[config.mk]
export PLATFORM = asap7
export DESIGN_NAME = rom_loader
export DESIGN_NICKNAME = d
export VERILOG_FILES = /design/src/rtl/rom_loader.sv
export SDC_FILE = /design/constraint.sdc
export NUM_CORES = 1
export LEC_CHECK = 0
export ABC_AREA = 1
export BUFFER_PORTS_ARGS = -buffer_cell BUFx2_ASAP7_75t_R
export CAP_MARGIN = 10
export CORE_UTILIZATION = 65
export CORNER = BC
export DETAILED_ROUTE_END_ITERATION = 16
export GPL_TIMING_DRIVEN = 0
export PLACE_DENSITY_LB_ADDON = 0.2
export SETUP_SLACK_MARGIN = 10.0
export SLEW_MARGIN = 20
export SYNTH_ARGS = -nofsm -noshare
export SYNTH_HDL_FRONTEND = slang
export SYNTH_SLANG_ARGS = --single-unit
[constraint.sdc]
# times in ps, capacitances in fF
create_clock -name clk -period 660 [get_ports clk]
set_input_delay 66 -clock clk [delete_from_list [all_inputs] [get_ports clk]]
set_output_delay 66 -clock clk [all_outputs]
set_load 2 [all_outputs]
[src/rtl/rom_loader.sv]
// UART boot loader for the Hack instruction ROM: snoops the rx byte stream for a sync byte,
// writes a length-prefixed, XOR-checksummed program into the ROM and replies 'K' or 'E'.
module rom_loader #(
    parameter int         ADDR_WIDTH     = 15,
    parameter logic [7:0] SYNC_BYTE      = 8'hA5,
    parameter int         TIMEOUT_CYCLES = 27_000_000
) (
    input  logic                  clk,
    input  logic                  reset,
    input  logic                  rx_valid,
    input  logic [7:0]            rx_data,
    output logic                  tx_valid,
    output logic [7:0]            tx_data,
    input  logic                  tx_ready,
    output logic                  rom_we,
    output logic [ADDR_WIDTH-1:0] rom_addr,
    output logic [15:0]           rom_wdata,
    output logic                  cpu_reset,
    output logic                  busy,
    output logic                  loaded,
    output logic                  error
);

    localparam logic [7:0]      ACK        = 8'h4B;
    localparam logic [7:0]      NAK        = 8'h45;
    localparam int              TW         = $clog2(TIMEOUT_CYCLES + 1);
    localparam logic [TW-1:0]   IDLE_LIMIT = TW'(TIMEOUT_CYCLES - 1);
    localparam logic [16:0]     CAPACITY   = 17'd1 << ADDR_WIDTH;

    typedef enum logic [2:0] {
        S_RUN, S_LEN_HI, S_LEN_LO, S_DATA_HI, S_DATA_LO, S_CHECK, S_REPLY, S_HALT
    } state_t;

    state_t                  state;
    logic [7:0]              len_hi;
    logic [7:0]              data_hi;
    logic [7:0]              chk;
    logic [15:0]             remaining;
    logic [ADDR_WIDTH-1:0]   addr;
    logic [TW-1:0]           idle;
    logic                    reply_ok;

    logic        sync_seen;
    logic [15:0] count;
    logic        oversize;

    assign sync_seen = rx_valid && (rx_data == SYNC_BYTE);
    assign count     = {len_hi, rx_data};
    assign oversize  = {1'b0, count} > CAPACITY;

    always_ff @(posedge clk) begin
        if (reset) begin
            state     <= S_RUN;
            cpu_reset <= 1'b1;
            tx_valid  <= 1'b0;
            tx_data   <= 8'h00;
            rom_we    <= 1'b0;
            rom_addr  <= '0;
            rom_wdata <= 16'h0000;
            busy      <= 1'b0;
            loaded    <= 1'b0;
            error     <= 1'b0;
            reply_ok  <= 1'b0;
            chk       <= 8'h00;
            idle      <= '0;
        end else begin
            rom_we <= 1'b0;
            unique case (state)
                S_RUN, S_HALT: begin
                    if (sync_seen) begin
                        state     <= S_LEN_HI;
                        cpu_reset <= 1'b1;
                        busy      <= 1'b1;
                        error     <= 1'b0;
                        chk       <= 8'h00;
                        idle      <= '0;
                    end else if (state == S_RUN) begin
                        cpu_reset <= 1'b0;
                    end
                end
                // Reply is held until accepted; rx bytes (even SYNC) are ignored here.
                S_REPLY: begin
                    if (tx_ready) begin
                        tx_valid <= 1'b0;
                        busy     <= 1'b0;
                        if (reply_ok) begin
                            state     <= S_RUN;
                            cpu_reset <= 1'b0;
                        end else begin
                            state <= S_HALT;
                        end
                    end
                end
                default: begin
                    if (rx_valid) begin
                        idle <= '0;
                        chk  <= chk ^ rx_data;
                        case (state)
                            S_LEN_HI: begin
                                len_hi <= rx_data;
                                state  <= S_LEN_LO;
                            end
                            S_LEN_LO: begin
                                addr      <= '0;
                                remaining <= count;
                                if (count == 16'd0) begin
                                    state <= S_CHECK;
                                end else if (oversize) begin
                                    state    <= S_REPLY;
                                    tx_valid <= 1'b1;
                                    tx_data  <= NAK;
                                    reply_ok <= 1'b0;
                                    error    <= 1'b1;
                                end else begin
                                    state <= S_DATA_HI;
                                end
                            end
                            S_DATA_HI: begin
                                data_hi <= rx_data;
                                state   <= S_DATA_LO;
                            end
                            S_DATA_LO: begin
                                rom_we    <= 1'b1;
                                rom_addr  <= addr;
                                rom_wdata <= {data_hi, rx_data};
                                addr      <= addr + ADDR_WIDTH'(1);
                                remaining <= remaining - 16'd1;
                                state     <= (remaining == 16'd1) ? S_CHECK : S_DATA_HI;
                            end
                            S_CHECK: begin
                                state    <= S_REPLY;
                                tx_valid <= 1'b1;
                                if (rx_data == chk) begin
                                    tx_data  <= ACK;
                                    reply_ok <= 1'b1;
                                    loaded   <= 1'b1;
                                end else begin
                                    tx_data  <= NAK;
                                    reply_ok <= 1'b0;
                                    error    <= 1'b1;
                                end
                            end
                            default: ;
                        endcase
                    end else if (idle == IDLE_LIMIT) begin
                        state    <= S_REPLY;
                        tx_valid <= 1'b1;
                        tx_data  <= NAK;
                        reply_ok <= 1'b0;
                        error    <= 1'b1;
                    end else begin
                        idle <= idle + TW'(1);
                    end
                end
            endcase
        end
    end

endmodule

# [Word-level counts from Yosys, hierarchy flattened]
# Index checks and enable logic that the tools add are counted.
[word_totals] register_bits=129 latch_bits=0 ramBits=0 mem_bits_ro=0 out_inout_bits=45 n_memories=0
[classes] n_addsub=3 multipliers=0 div=0 n_lt_le_gt_ge=1 n_eq_ne=27 shifts=0 mux=51 bitwise=6 reduce_logical=26
[ops] cell="$mux 25" n=3
[ops] cell="$pmux 25 s2" n=1
[ops] cell="$mux 8" n=6
[ops] cell="$pmux 16 s2" n=1
[ops] cell="$pmux 8 s2" n=2
[ops] cell="$pmux 15 s2" n=1
[ops] cell="$add 25x1->25 const B" n=1
[ops] cell="$eq 25x25->1 const B" n=1
[ops] cell="$mux 3" n=8
[ops] cell="$reduce_and 4->1" n=6
[ops] cell="$ne 4x4->1 const B" n=5
[ops] cell="$mux 1" n=19
[ops] cell="$eq 16x1->1 const B" n=1
[ops] cell="$gt 16x16->1 const B" n=1
[ops] cell="$logic_not 16->1" n=1
[ops] cell="$sub 16x1->16 const B" n=1
[ops] cell="$add 15x1->15 const B" n=1
[ops] cell="$pmux 3 s5" n=1
[ops] cell="$pmux 1 s2" n=7
[ops] cell="$eq 3x3->1 const B" n=4
[ops] cell="$reduce_and 3->1" n=4
[ops] cell="$ne 3x3->1 const B" n=3
[ops] cell="$eq 8x8->1" n=1
[ops] cell="$eq 8x8->1 const B" n=1
[ops] cell="22 further kinds" n=34

# [Depth between registers and ports, before layout]
# Gate-level depths: netlist (run 1).
[depth] depth_word=6 depth_mapped=13 mapped_depth_nobuf=12

# [Least setup slack after synthesis (run 1)]
# No wires, ideal clock.
[synth_path] kind="register to register" startpoint="reg state[0]" endpoint="reg addr[3]" setup_ps=15.1 arrival_time_ps=238.9 t_required_ps=644.9 slack_ps=406.0 path_stages_with_launch=13 synth_period_minus_slack_ps=254.0 path_cell_list="DFFHQNx1 NOR2x2 NAND2x2 OAI21x1 NOR2x2 AND3x1 BUFx6f INVx5 NAND2x2 BUFx6f BUFx6f AO21x1 OA21x2"
[synth_via] elab_chain_len=4 word_cells_on_any_way=10
[synth_rtl] element="start: declaration" line_no="34" text="state_t state;"
[synth_rtl] element="start signal: assignment" line_no="128" text="state <= (remaining == 16'd1) ? S_CHECK : S_DATA_HI;"
[synth_rtl] element="$eq 3x3->1 / $logic_not 3->1 (equally long branches)" line_no="68" text="unique case (state)"
[synth_rtl] element="$reduce_or 3->1 (no source line)"
[synth_rtl] element="$not 1->1 (no source line)"
[synth_rtl] element="$reduce_and 4->1 (no source line)"
[synth_rtl] element="end signal: assignment" line_no="126" text="addr <= addr + ADDR_WIDTH'(1);"
[synth_rtl] element="end: declaration" line_no="39" text="logic [ADDR_WIDTH-1:0] addr;"
# Several ways; a longest one is shown, not always the timed one.
# A chain may end at the register's enable or synchronous reset.

# [Worst setup path after layout (run 1)]
[layout_path] startpoint="reg state[0]" endpoint="reg remaining[9]"
[layout_via] elab_chain_len=4 word_cells_on_any_way=10
[layout_rtl] element="$eq 3x3->1 / $logic_not 3->1 (equally long branches)" line_no="68"
[layout_rtl] element="$reduce_or 3->1 (no source line)"
[layout_rtl] element="$not 1->1 (no source line)"
[layout_rtl] element="$reduce_and 4->1 (no source line)"
[layout_rtl] element="end signal: assignment" line_no="105" text="remaining <= count;"
[layout_rtl] element="end signal: assignment" line_no="127" text="remaining <= remaining - 16'd1;"
[layout_rtl] element="end: declaration" line_no="38" text="logic [15:0] remaining;"
# Several ways; a longest one is shown, not always the timed one.

==> metrics.md, run 1 <==
| Metric | Value |
|---|---|
| FFs w/ async S/R, synth | 0 |
| Number of global-route vias before repair | 6103 |
| CTS tree | done |
| CTS max path bufs | 2 |
| Max-slew violations | 0 |
| Buf+Inv Stages, Crit Path | 4 |
| Fillers | 703 |
| Unrepaired setup endpoints after global routing | false |
| First-pass GRT wire length | 2803 um |
| Post-synthesis cell type count | 37 |
| Clock Latency Late Sink | 65 ps |
| Top-count cell post-synth | DFFHQNx1 |
| Slowest stage delay, CP | 57 ps |
| RePlAce Congestion | 0.5481 |
| Die Wd | 13.95 um |
| CTS hold repair buffers | 0 |
| Setup TNS | 0 ps |
| Area contributors post-synth | DFFHQNx1 (39%), NAND2x1 (9.0%), NOR2x1 (6.4%) |
| Post-Synthesis Cell Area | 92.83 um^2 |
| Synth top area share | 0.3864 |
| Die Y | 13.95 um |
| Starting DRT DRC Count | 122 |
| CTS H-tree depth | 4 |
| Worst-margin pin slew | 68.91 ps |
| Clock skew | 7.467 ps |
| CP endpoint kind | flop |
| Grt total ovfl | 0 |
| Clk sinks | 123 |
| Max VDD drop | 0.005260 V |
| DR WL/cell | 1.818 um |
| Crit path arrival time | 332 ps |
| PD cells | 12360 mW/mm^2 |
| Final WL | 1680 um |
| Final ANT Viol Nets | 0 |
| Antenna diode instance count | 0 |
| Max-cap viol count | 0 |
| Crit path max fanout | 10 |
| Status | finished clean |
| Slowest cell on the critical path | DFFHQNx1 |
| Main flop type after synthesis | DFFHQNx1 |
| DRC | 0 |
| DIE AREA | 194.6 um^2 |
| Yosys warns | 1 |
| # IOs | 57 |
| Crit path kind | flop to flop |
| 1st-pass router iterations | 4 |
| Critical Path RT | 711 ps |
| Share of layout cells above drive strength 1 | 0.3115 |
| Area grow syn2layout | 13.04% |
| Register bit total from synthesis | 123 |
| Fin crit share | 0.4254 |
| CTS Buf Count | 17 |
| Core Footprint | 137.9 um^2 |
| Top delay family on crit path | simple AND/OR/NAND/NOR gates |
| Vias per inst | 6.906 |
| Final Critical Period | 280.8 ps |
| Setup Viol. Count Final | 0 |
| Largest net degree at the start of global routing | 17 |
| Slew HR | 0.7846 |
| Post-CTS resize count | 0 |
| Yosys top cell by area | DFFHQNx1 |
| Sequential-to-total area share from yosys stat | 0.3864 |
| Post-synth top cells | DFFHQNx1 (123), INVx1 (112), NAND2x1 (95) |
| Initial Utilization | 0.6730 |
| Routed via count | 6381 |
| Cells after Synth | 751 |
| Clk slew on worst S/H paths | 12 ps |
| Root Buffer | BUFx4 |
| Row cnt | 43 |
| Nets | 837 |
| Most used cell, CP | BUFx6f |
| Final core occ | 0.7608 |
| Synthesized area per cell | 0.1236 um^2 |
| Critical path, cell by cell | NOR2x2, NAND2x2, OAI21x1, NOR2x2, AND3x1, BUFx6f, INVx5, NAND2x2, BUFx6f, BUFx6f, AO21x1, OA21x2 |
| Total track usage | 0.1110 |
| Final hold vios | 0 |
| Fmax | 3562 MHz |
| IO Port Bufs | 53 |
| DP Wirelength | 1275 um |
| Cell leakage power | 67.13 nW |
| Worst min path class | input port to flop |
| Setup bufs post-CTS | 0 |
| Startpoint Class | flop |
==> final timing paths <==
kind,startpoint,endpoint,slack [ps],cells after the start
max,state[0],remaining[9],379,12
min,rx_data[7],data_hi[7],27,2
max reg2reg,state[0],remaining[9],379,12
min reg2reg,error,error,36,1
==> cell families (layout without fill, tap and decap cells) <==
group | Yosys count | in the layout | synth area share
and+or+nand+nor | 270 | 270 | 0.2767
buffers and inverters | 154 | 239 | 0.09078
AOI/OAI and AO/OA | 192 | 192 | 0.2266
xor gates and xnor gates | 11 | 11 | 0.01900
DFF | 123 | 123 | 0.3864
other | 1 | 3 | 0.0004712
==> cell usage in the layout (no fill, tap or decap), types with 6 or more instances in the layout <==
cell / n
NAND2x1: 95
NOR2x2: 8
BUFx2: 83
OA21x2: 43
AOI21x1: 24
AND4x1: 10
AO21x1: 43
AND3x1: 28
OA211x2: 31
AO32x1: 7
OAI21x1: 30
INVx1: 112
NAND3x1: 7
NOR2x1: 68
AND2x2: 28
XOR2x2: 6
DFFHQNx1: 123
NAND2x2: 8
BUFx10: 16
BUFx6f: 6
==> power breakdown <==
part           switching [mW]  internal [mW]  leakage (nW)
clock network           0.114          0.228          5.20
registers              0.0704          0.418          19.6
logic                   0.261          0.205          42.4
total                   0.446          0.851          67.1
==> flip-flops by register name, summed over array words and instances, names as in the netlist, 3 cells and up <==
signal,count
rom_addr,15
rom_wdata,16
remaining,16
idle,25
chk,8
data_hi,8
addr,15
len_hi,8
tx_data,3
state,3
==> routing by layer <==
metal	share of wire	wire, um	track usage	up-vias
M7	0	0	0	-
M6	0	0	0	0
M5	0.028	47	0.03067	0
M4	0.089	150	0.03410	54
M3	0.52	877	0.2384	334
M2	0.36	605	0.2347	3405
M1	-	-	-	2588
==> metrics by stage <==
step | hold WS [ps] | setup slack, ps | cell area [um^2] | power [mW] | instances
floorplan | 35.12 | 406.0 | 92.92 | 0.8959 | 753
global placement | 36.07 | 358.6 | 99.29 | 0.9525 | 892
detailed placement | 36.47 | 355.6 | 99.29 | 0.9607 | 892
CTS | 26.38 | 383.9 | 104.9 | 1.298 | 924
global route | 23.69 | 373.3 | 104.9 | 1.333 | 924
finish | 27.18 | 379.2 | 104.9 | 1.297 | 924
==> cell type report <==
| type | instances | area [um^2] | share of cell area |
|---|---|---|---|
| buffer | 35 | 3.062 | 0.02918 |
| clock buffer | 30 | 5.497 | 0.05238 |
| clock inverter | 2 | 0.1458 | 0.001389 |
| inverter | 119 | 5.365 | 0.05113 |
| multi-input combinational | 473 | 48.49 | 0.4621 |
| sequential | 123 | 35.87 | 0.3418 |
| tap | 86 | 2.508 | 0.02390 |
| tie | 3 | 0.1312 | 0.001251 |
| timing repair buffer | 53 | 3.864 | 0.03682 |
Power figures use the tool's default switching activity.
==> run 2, diff against run 1 <==
Settings changed: CORE_UTILIZATION 65 to 60.
Clock period 660 ps to 280 ps, I/O delays scaled along.
==> metrics.md, run 2 (synthesis gave the netlist of run 1 again) <==
| Metric | Value |
|---|---|
| Root Buffer | BUFx4 |
| Final Critical Period | 265.3 ps (-15.51 ps) |
| Row cnt | 45 (+4.7%) |
| Final ANT Viol Nets | 0 (unchanged) |
| Slew HR | 0.8327 (+0.04810) |
| Largest net degree at the start of global routing | 17 (unchanged) |
| Regs by FF count | idle x25, remaining x16, rom_wdata x16 |
| Area grow syn2layout | 14.37% |
| Number of global-route vias before repair | 6087 (-0.26%) |
| Design Power | 3.039 mW (+130%) |
| Routed via count | 6487 (+1.7%) |
| Max-cap viol count | 0 (unchanged) |
| Antenna diode instance count | 0 (unchanged) |
| Clk slew on worst S/H paths | 11 ps (about the same) |
| DR WL/cell | 1.779 um (-2.2%) |
| Share of layout cells above drive strength 1 | 0.3283 (+0.01682) |
| Startpoint Class | flop |
| Grt total ovfl | 0 (unchanged) |
| Die Wd | 14.44 um (+3.5%) |
| Final hold vios | 0 (unchanged) |
| First-pass GRT wire length | 2725 um (-2.8%) |
| Nets | 856 (+2.3%) |
| Slowest stage delay, CP | 54 ps (-4 ps) |
| Worst-margin pin slew | 53.52 ps (-15.39 ps) |
| Critical path, cell by cell | NOR2x2, NAND2x2, OAI21x1, NOR2x2, AND3x1, BUFx6f, INVx5, NAND2x2, BUFx6f, BUFx6f, AO21x1, OA21x2 |
| Most used cell, CP | BUFx6f |
| Critical Path RT | 332 ps (-379 ps) |
| Crit path arrival time | 317 ps (-15 ps) |
| Most common cell after layout, fill and taps aside | DFFHQNx1 |
| Fmax | 3770 MHz (+5.8%) |
| CP endpoint kind | flop |
| Clk sinks | 123 (unchanged) |
| Core Footprint | 150.2 um^2 (+8.9%) |
| CTS max path bufs | 2 (unchanged) |
| Clock skew | 3.781 ps (-3.686 ps) |
| Vias per inst | 6.857 (-0.70%) |
| IO Port Bufs | 53 (unchanged) |
| Total track usage | 0.09954 (-0.01144) |
| DIE AREA | 208.5 um^2 (+7.1%) |
| Reg with most FFs | idle |
| Worst min path class | input port to flop |
| Crit path max fanout | 10 (unchanged) |
| Most frequent cells in the layout | DFFHQNx1 (122), INVx1 (112), NAND2x1 (94) |
| DP Wirelength | 1266 um (-0.68%) |
| Max-slew violations | 0 (unchanged) |
| Starting DRT DRC Count | 130 (+6.6%) |
| CTS Buf Count | 17 (unchanged) |
| 1st-pass router iterations | 3 (-1) |
| Setup Viol. Count Final | 0 (unchanged) |
| Crit path kind | flop to flop |
| Worst hold slack | 2.928 ps (-24.25 ps) |
| DRC | 0 (unchanged) |
| RePlAce Congestion | 0.5537 (+1.0%) |
| Status | finished clean |
| CTS tree | done |
| Initial Utilization | 0.6179 (-0.05519) |
| Final WL | 1683 um (+0.18%) |
| Unrepaired setup endpoints after global routing | false |
| Clock Latency Late Sink | 62 ps (-3 ps) |
| Die Y | 14.44 um (+3.5%) |
| # IOs | 57 (unchanged) |
| Cell leakage power | 67.95 nW (+1.2%) |
| PD cells | 28620 mW/mm^2 (+130%) |
| Largest register FFs | 25 (unchanged) |
| CTS H-tree depth | 4 (unchanged) |
| Fin crit share | 0.9474 (+0.5220) |
| Slowest cell on the critical path | DFFHQNx2 |
| Max VDD drop | 0.006784 V (+29%) |
[run 2: cell count changes in the layout (fill, tap and decap cells not counted), moves of 2 or more]
cell,change
BUFx2,+10
BUFx3,+5
BUFx6f,+2
INVx3,+2
[run 2: repair_timing]
| action | in CTS | in global routing |
|---|---|---|
| setup buffers | 0 | 7 |
| hold buffers | 10 | 2 |
| gates resized for setup | 1 | 1 |
| pin swaps | 1 | 4 |
| endpoints found under the setup margin | 15 | 20 |
| hold endpoints to repair | 17 | 2 |
[run 2: worst max-delay path: cells and delay by family (launching register included)]
| family | cells | cell delay, ps |
|---|---|---|
| AOI/OAI and AO/OA | 3 | 52 |
| buffers and inverters | 4 | 64 |
| DFF | 1 | 54 |
| and+or+nand+nor | 5 | 78 |
[run 2: metal layers]
metal	wire, um	track usage	share of wire
M2	633	0.2135	0.38
M3	837	0.2035	0.50
M4	159	0.03470	0.094
M5	53	0.03320	0.031
M6	0	0	0
M7	0	0	0
[run 2: report_power, final]
group          total [mW]  switching (mW)  internal [mW]
sequential           1.15           0.166          0.987
combinational        1.15           0.628          0.519
clock               0.738           0.271          0.467
[run 2: per-stage QoR]
step | setup slack (ps) | TNS [ps] | cell area, um^2 | cells | util
3_5_place_dp | -0.3890 | -0.6634 | 99.41 | 896 | 0.6616
2_1_floorplan | 26.03 | 0 | 92.92 | 753 | -
3_3_place_gp | 3.468 | 0 | 99.41 | 896 | 0.6616
5_1_grt | 8.404 | 0 | 106.2 | 946 | 0.7066
6_report | 14.74 | 0 | 106.2 | 946 | 0.7066
4_1_cts | 11.99 | 0 | 105.2 | 937 | 0.7004
[run 2: worst paths after layout]
| check | startpoint | end | slack (ps) | cells past startpoint |
|---|---|---|---|---|
| worst min register to register | error | error | 37 | 1 |
| worst max-delay path | state[0] | addr[3] | 15 | 12 |
| worst max register to register | state[0] | addr[3] | 15 | 12 |
| worst min-delay path | rx_data[2] | len_hi[2] | 3 | 3 |
[run 2: final cells by class]
type | count | area (um^2)
multi-input cells | 473 | 48.55
fillers | 763 | 44.08
flip-flops and latches | 123 | 35.88
repair buffers | 72 | 5.468
inverters | 119 | 5.365
clock buffers | 27 | 4.797
plain buffers | 35 | 3.062
well taps | 90 | 2.624
clock inverters | 4 | 0.2916
tie cells | 3 | 0.1312
==> run 3, diff against run 2 <==
Settings changed: ABC_AREA 1 to 0, CORE_UTILIZATION 60 to 65, GPL_ROUTABILITY_DRIVEN set to 0.
Clock period 280 ps to 330 ps, I/O delays scaled along.
==> metrics.md, run 3 <==
| Metric | Value |
|---|---|
| Critical path, cell by cell | OR4x1, OR3x1, OR3x2, OR3x1, AO21x2, BUFx6f, XOR2x2, AND2x2 |
| DIE AREA | 186.7 um^2 (-10%) |
| Area grow syn2layout | 15.15% |
| Complex-gate fraction of the synthesized area | 0.2466 (+0.01994) |
| Wire length on M2 | 617 um (-2.5%) |
| Total track usage | 0.1149 (+0.01534) |
| Slowest stage delay, CP | 51 ps (-3 ps) |
| DR WL/cell | 1.924 um (+8.1%) |
| FFs w/ async S/R, synth | 0 (unchanged) |
| R2R setup slack | 64 ps (+49 ps) |
| Antenna diode instance count | 0 (unchanged) |
| Crit path arrival time | 318 ps (about the same) |
| Most used cell, CP | OR3x1 |
| Max-slew violations | 0 (unchanged) |
| Synthesized area per cell | 0.1278 um^2 (+3.4%) |
| Simple-gate share of the synthesized area | 0.2314 (-0.04532) |
| Final WL | 1664 um (-1.1%) |
| Share of layout cells above drive strength 1 | 0.3496 (+0.02128) |
| Yosys top cell by area | DFFHQNx1 |
| Synth top area share | 0.4055 (+0.01911) |
| Pre-CTS setup slack | 65.62 ps (+66.01 ps) |
| Reg with most FFs | idle |
| Register bit total from synthesis | 123 (unchanged) |
| Startpoint Class | flop |
| Largest family of logic cells by synthesized area | compound AO/OA/AOI/OAI gates |
| Final Critical Period | 265.9 ps (+0.5898 ps) |
| Row cnt | 42 (-6.7%) |
| Clock power frac | 0.290 (+0.047) |
| Largest net degree at the start of global routing | 17 (unchanged) |
| Max-cap viol count | 0 (unchanged) |
| Die Y | 13.67 um (-5.4%) |
| Cell leakage power | 65.96 nW (-2.9%) |
| Clk slew on worst S/H paths | 11 ps (about the same) |
| Routed via count | 6415 (-1.1%) |
| Initial Utilization | 0.6719 (+0.05402) |
| Setup bufs post-CTS | 0 (unchanged) |
| Busiest layer in global routing | M2 |
| CTS hold repair buffers | 8 (-2) |
| Vias per inst | 7.416 (+8.2%) |
| Number of global-route vias before repair | 5912 (-2.9%) |
| Hold path start | reset |
| CTS H-tree depth | 4 (unchanged) |
| Crit path kind | flop to flop |
| Setup TNS | 0 ps (unchanged) |
| Largest register FFs | 25 (unchanged) |
| First-pass GRT wire length | 2762 um (+1.4%) |
| Design Power | 2.727 mW (-10%) |
| Die Wd | 13.67 um (-5.4%) |
| Combinational fraction of design power | 0.335 (-0.043) |
| Cells after Synth | 692 (-7.9%) |
| Regs by FF count | idle x25, remaining x16, rom_wdata x16 |
| Nets | 780 (-8.9%) |
| Flop pwr share | 0.375 (-0.005) |
| # IOs | 57 (unchanged) |
| Area of the multi-input gates | 44.70 um^2 (-7.9%) |
| Final setup margin | 64.15 ps (+49.41 ps) |
| Worst hold slack | 3.606 ps (+0.6771 ps) |
| Sequential cell area | 35.87 um^2 (about the same) |
| GR Util M2 | 0.2603 (+0.04680) |
| Critical Path RT | 382 ps (+51 ps) |
| Slew HR | 0.8460 (+0.01330) |
| Fin crit share | 0.8056 (-0.1418) |
| CP endpoint kind | flop |
| Crit path max fanout | 10 (unchanged) |
| Routed wl M4 | 166 um (+4.4%) |
| 1st-pass router iterations | 4 (+1) |
| Adder-Cell Fraction of Synth Area | 0 (unchanged) |
| CTS max path bufs | 2 (unchanged) |
| Clk sinks | 123 (unchanged) |
| Most frequent cells in the layout | DFFHQNx1 (123), BUFx2 (100), INVx1 (85) |
| Status | finished clean |
| Top-count cell post-synth | DFFHQNx1 |
| Slowest cell on the critical path | DFFHQNx1 |
| Fillers | 616 (-19%) |
| Post-synth top cells | DFFHQNx1 (123), INVx1 (85), NAND2x1 (66) |
| Grt total ovfl | 0 (unchanged) |
| Clock Latency Late Sink | 61 ps (about the same) |
| Post-CTS resize count | 0 (-1) |
| Worst-margin pin slew | 49.27 ps (-4.255 ps) |
| DR WL M3 | 837 um (unchanged) |
| Psw | 0.8885 mW (-17%) |
| End of the worst hold path | busy |
| IO Port Bufs | 46 (-13%) |
| Fmax | 3761 MHz (-0.22%) |
| Yosys warns | 1 (unchanged) |
| Final hold vios | 0 (unchanged) |
| CTS tree | done |
| PD cells | 26770 mW/mm^2 (-6.4%) |
| Main flop type after synthesis | DFFHQNx1 |
| DP Wirelength | 1192 um (-5.9%) |
| Reg-to-reg endpoint | idle[16] |
| DRC | 0 (unchanged) |
| Setup Viol. Count Final | 0 (unchanged) |
| XOR/XNOR share of the synthesized area | 0.02736 (+0.008357) |
| Root Buffer | BUFx4 |
| Most common cell after layout, fill and taps aside | DFFHQNx1 |
| CTS Buf Count | 17 (unchanged) |
| Starting DRT DRC Count | 166 (+28%) |
| Routing usage on M3 | 0.2390 (+0.03544) |
| Core Footprint | 131.7 um^2 (-12%) |
| Worst hold stages | 3 (unchanged) |
| Sequential-to-total area share from yosys stat | 0.4055 (+0.01911) |
| Post-synthesis cell type count | 37 (unchanged) |
| Area contributors post-synth | DFFHQNx1 (41%), NAND2x1 (6.5%), OA211x2 (6.3%) |
| Clock skew | 3.524 ps (-0.2573 ps) |
| Worst min path class | input port to flop |
| Post-Synthesis Cell Area | 88.46 um^2 (-4.7%) |
| Int Pwr | 1.839 mW (-6.8%) |
| Reg2reg start | idle[0] |
| M4 usage | 0.02894 (-0.005759) |
| Final ANT Viol Nets | 0 (unchanged) |
| Switching portion of total power | 0.3258 (-0.02487) |
| Reg2Reg Depth | 8 (-4) |
| Unrepaired setup endpoints after global routing | false |
| Max VDD drop | 0.01029 V (+52%) |
run 3: cell count changes after synthesis, moves of 12 or more:
| cell | previous run | this run |
|---|---|---|
| BUFx2 | 26 | 45 |
| AND2x2 | 28 | 16 |
| NAND2x1 | 95 | 66 |
| INVx1 | 112 | 85 |
| NOR2x1 | 68 | 17 |
| OR3x1 | 1 | 29 |
| OA211x2 | 31 | 48 |
run 3: worst max path at each step:
stage	startpoint	endpoint	slack, ps	depth (start not counted)
after floorplan	idle[0]	idle[16]	76	8
final	idle[0]	idle[16]	64	8
after CTS	idle[0]	idle[16]	67	8
after global routing	idle[0]	idle[16]	58	8
after global placement	idle[0]	idle[16]	66	8
after detailed placement	idle[0]	idle[16]	66	8
run 3: cell type report:
cell class	count	share of cell area
multi-input cells	429	0.4389
flip-flops and latches	123	0.3521
clock buffers	26	0.05940
well taps	84	0.02405
inverters	85	0.03650
tie cells	3	0.001288
repair buffers	55	0.03936
plain buffers	54	0.04051
clock inverters	6	0.007873
run 3: power groups by stage:
| stage | combinational, mW | clock [mW] | sequential, mW |
|---|---|---|---|
| floorplan | 0.791 | 0 | 1.02 |
| global placement | 0.888 | 0 | 1.04 |
| detailed placement | 0.900 | 0 | 1.04 |
| CTS | 0.908 | 0.794 | 1.02 |
| global route | 0.953 | 0.818 | 1.03 |
| finish | 0.912 | 0.791 | 1.02 |
run 3: per-layer routing:
metal | vias up | share of wire
M1 | 2529 | -
M2 | 3442 | 0.37
M3 | 398 | 0.50
M4 | 46 | 0.10
M5 | 0 | 0.025
M6 | 0 | 0
M7 | - | 0
run 3: cells by family after synthesis:
family                    Yosys count
AOI/OAI and AO/OA                 193
xor gates and xnor gates           15
buffers and inverters             139
DFF                               123
other                               1
and+or+nand+nor                   221
run 3: critical path: cells and delay by family, from the launching register on:
kind                      cells  cell delay (ps)
and+or+nand+nor               5              138
AOI/OAI and AO/OA             1               22
buffers and inverters         1               18
xor gates and xnor gates      1               25
DFF                           1               51
run 3: metrics by stage:
step           instances    util  instance area, um^2
2_1_floorplan        694       -                88.54
3_3_place_gp         824  0.7166                94.35
3_5_place_dp         824  0.7166                94.35
4_1_cts              864  0.7731                101.8
5_1_grt              865  0.7736                101.9
6_report             865  0.7736                101.9
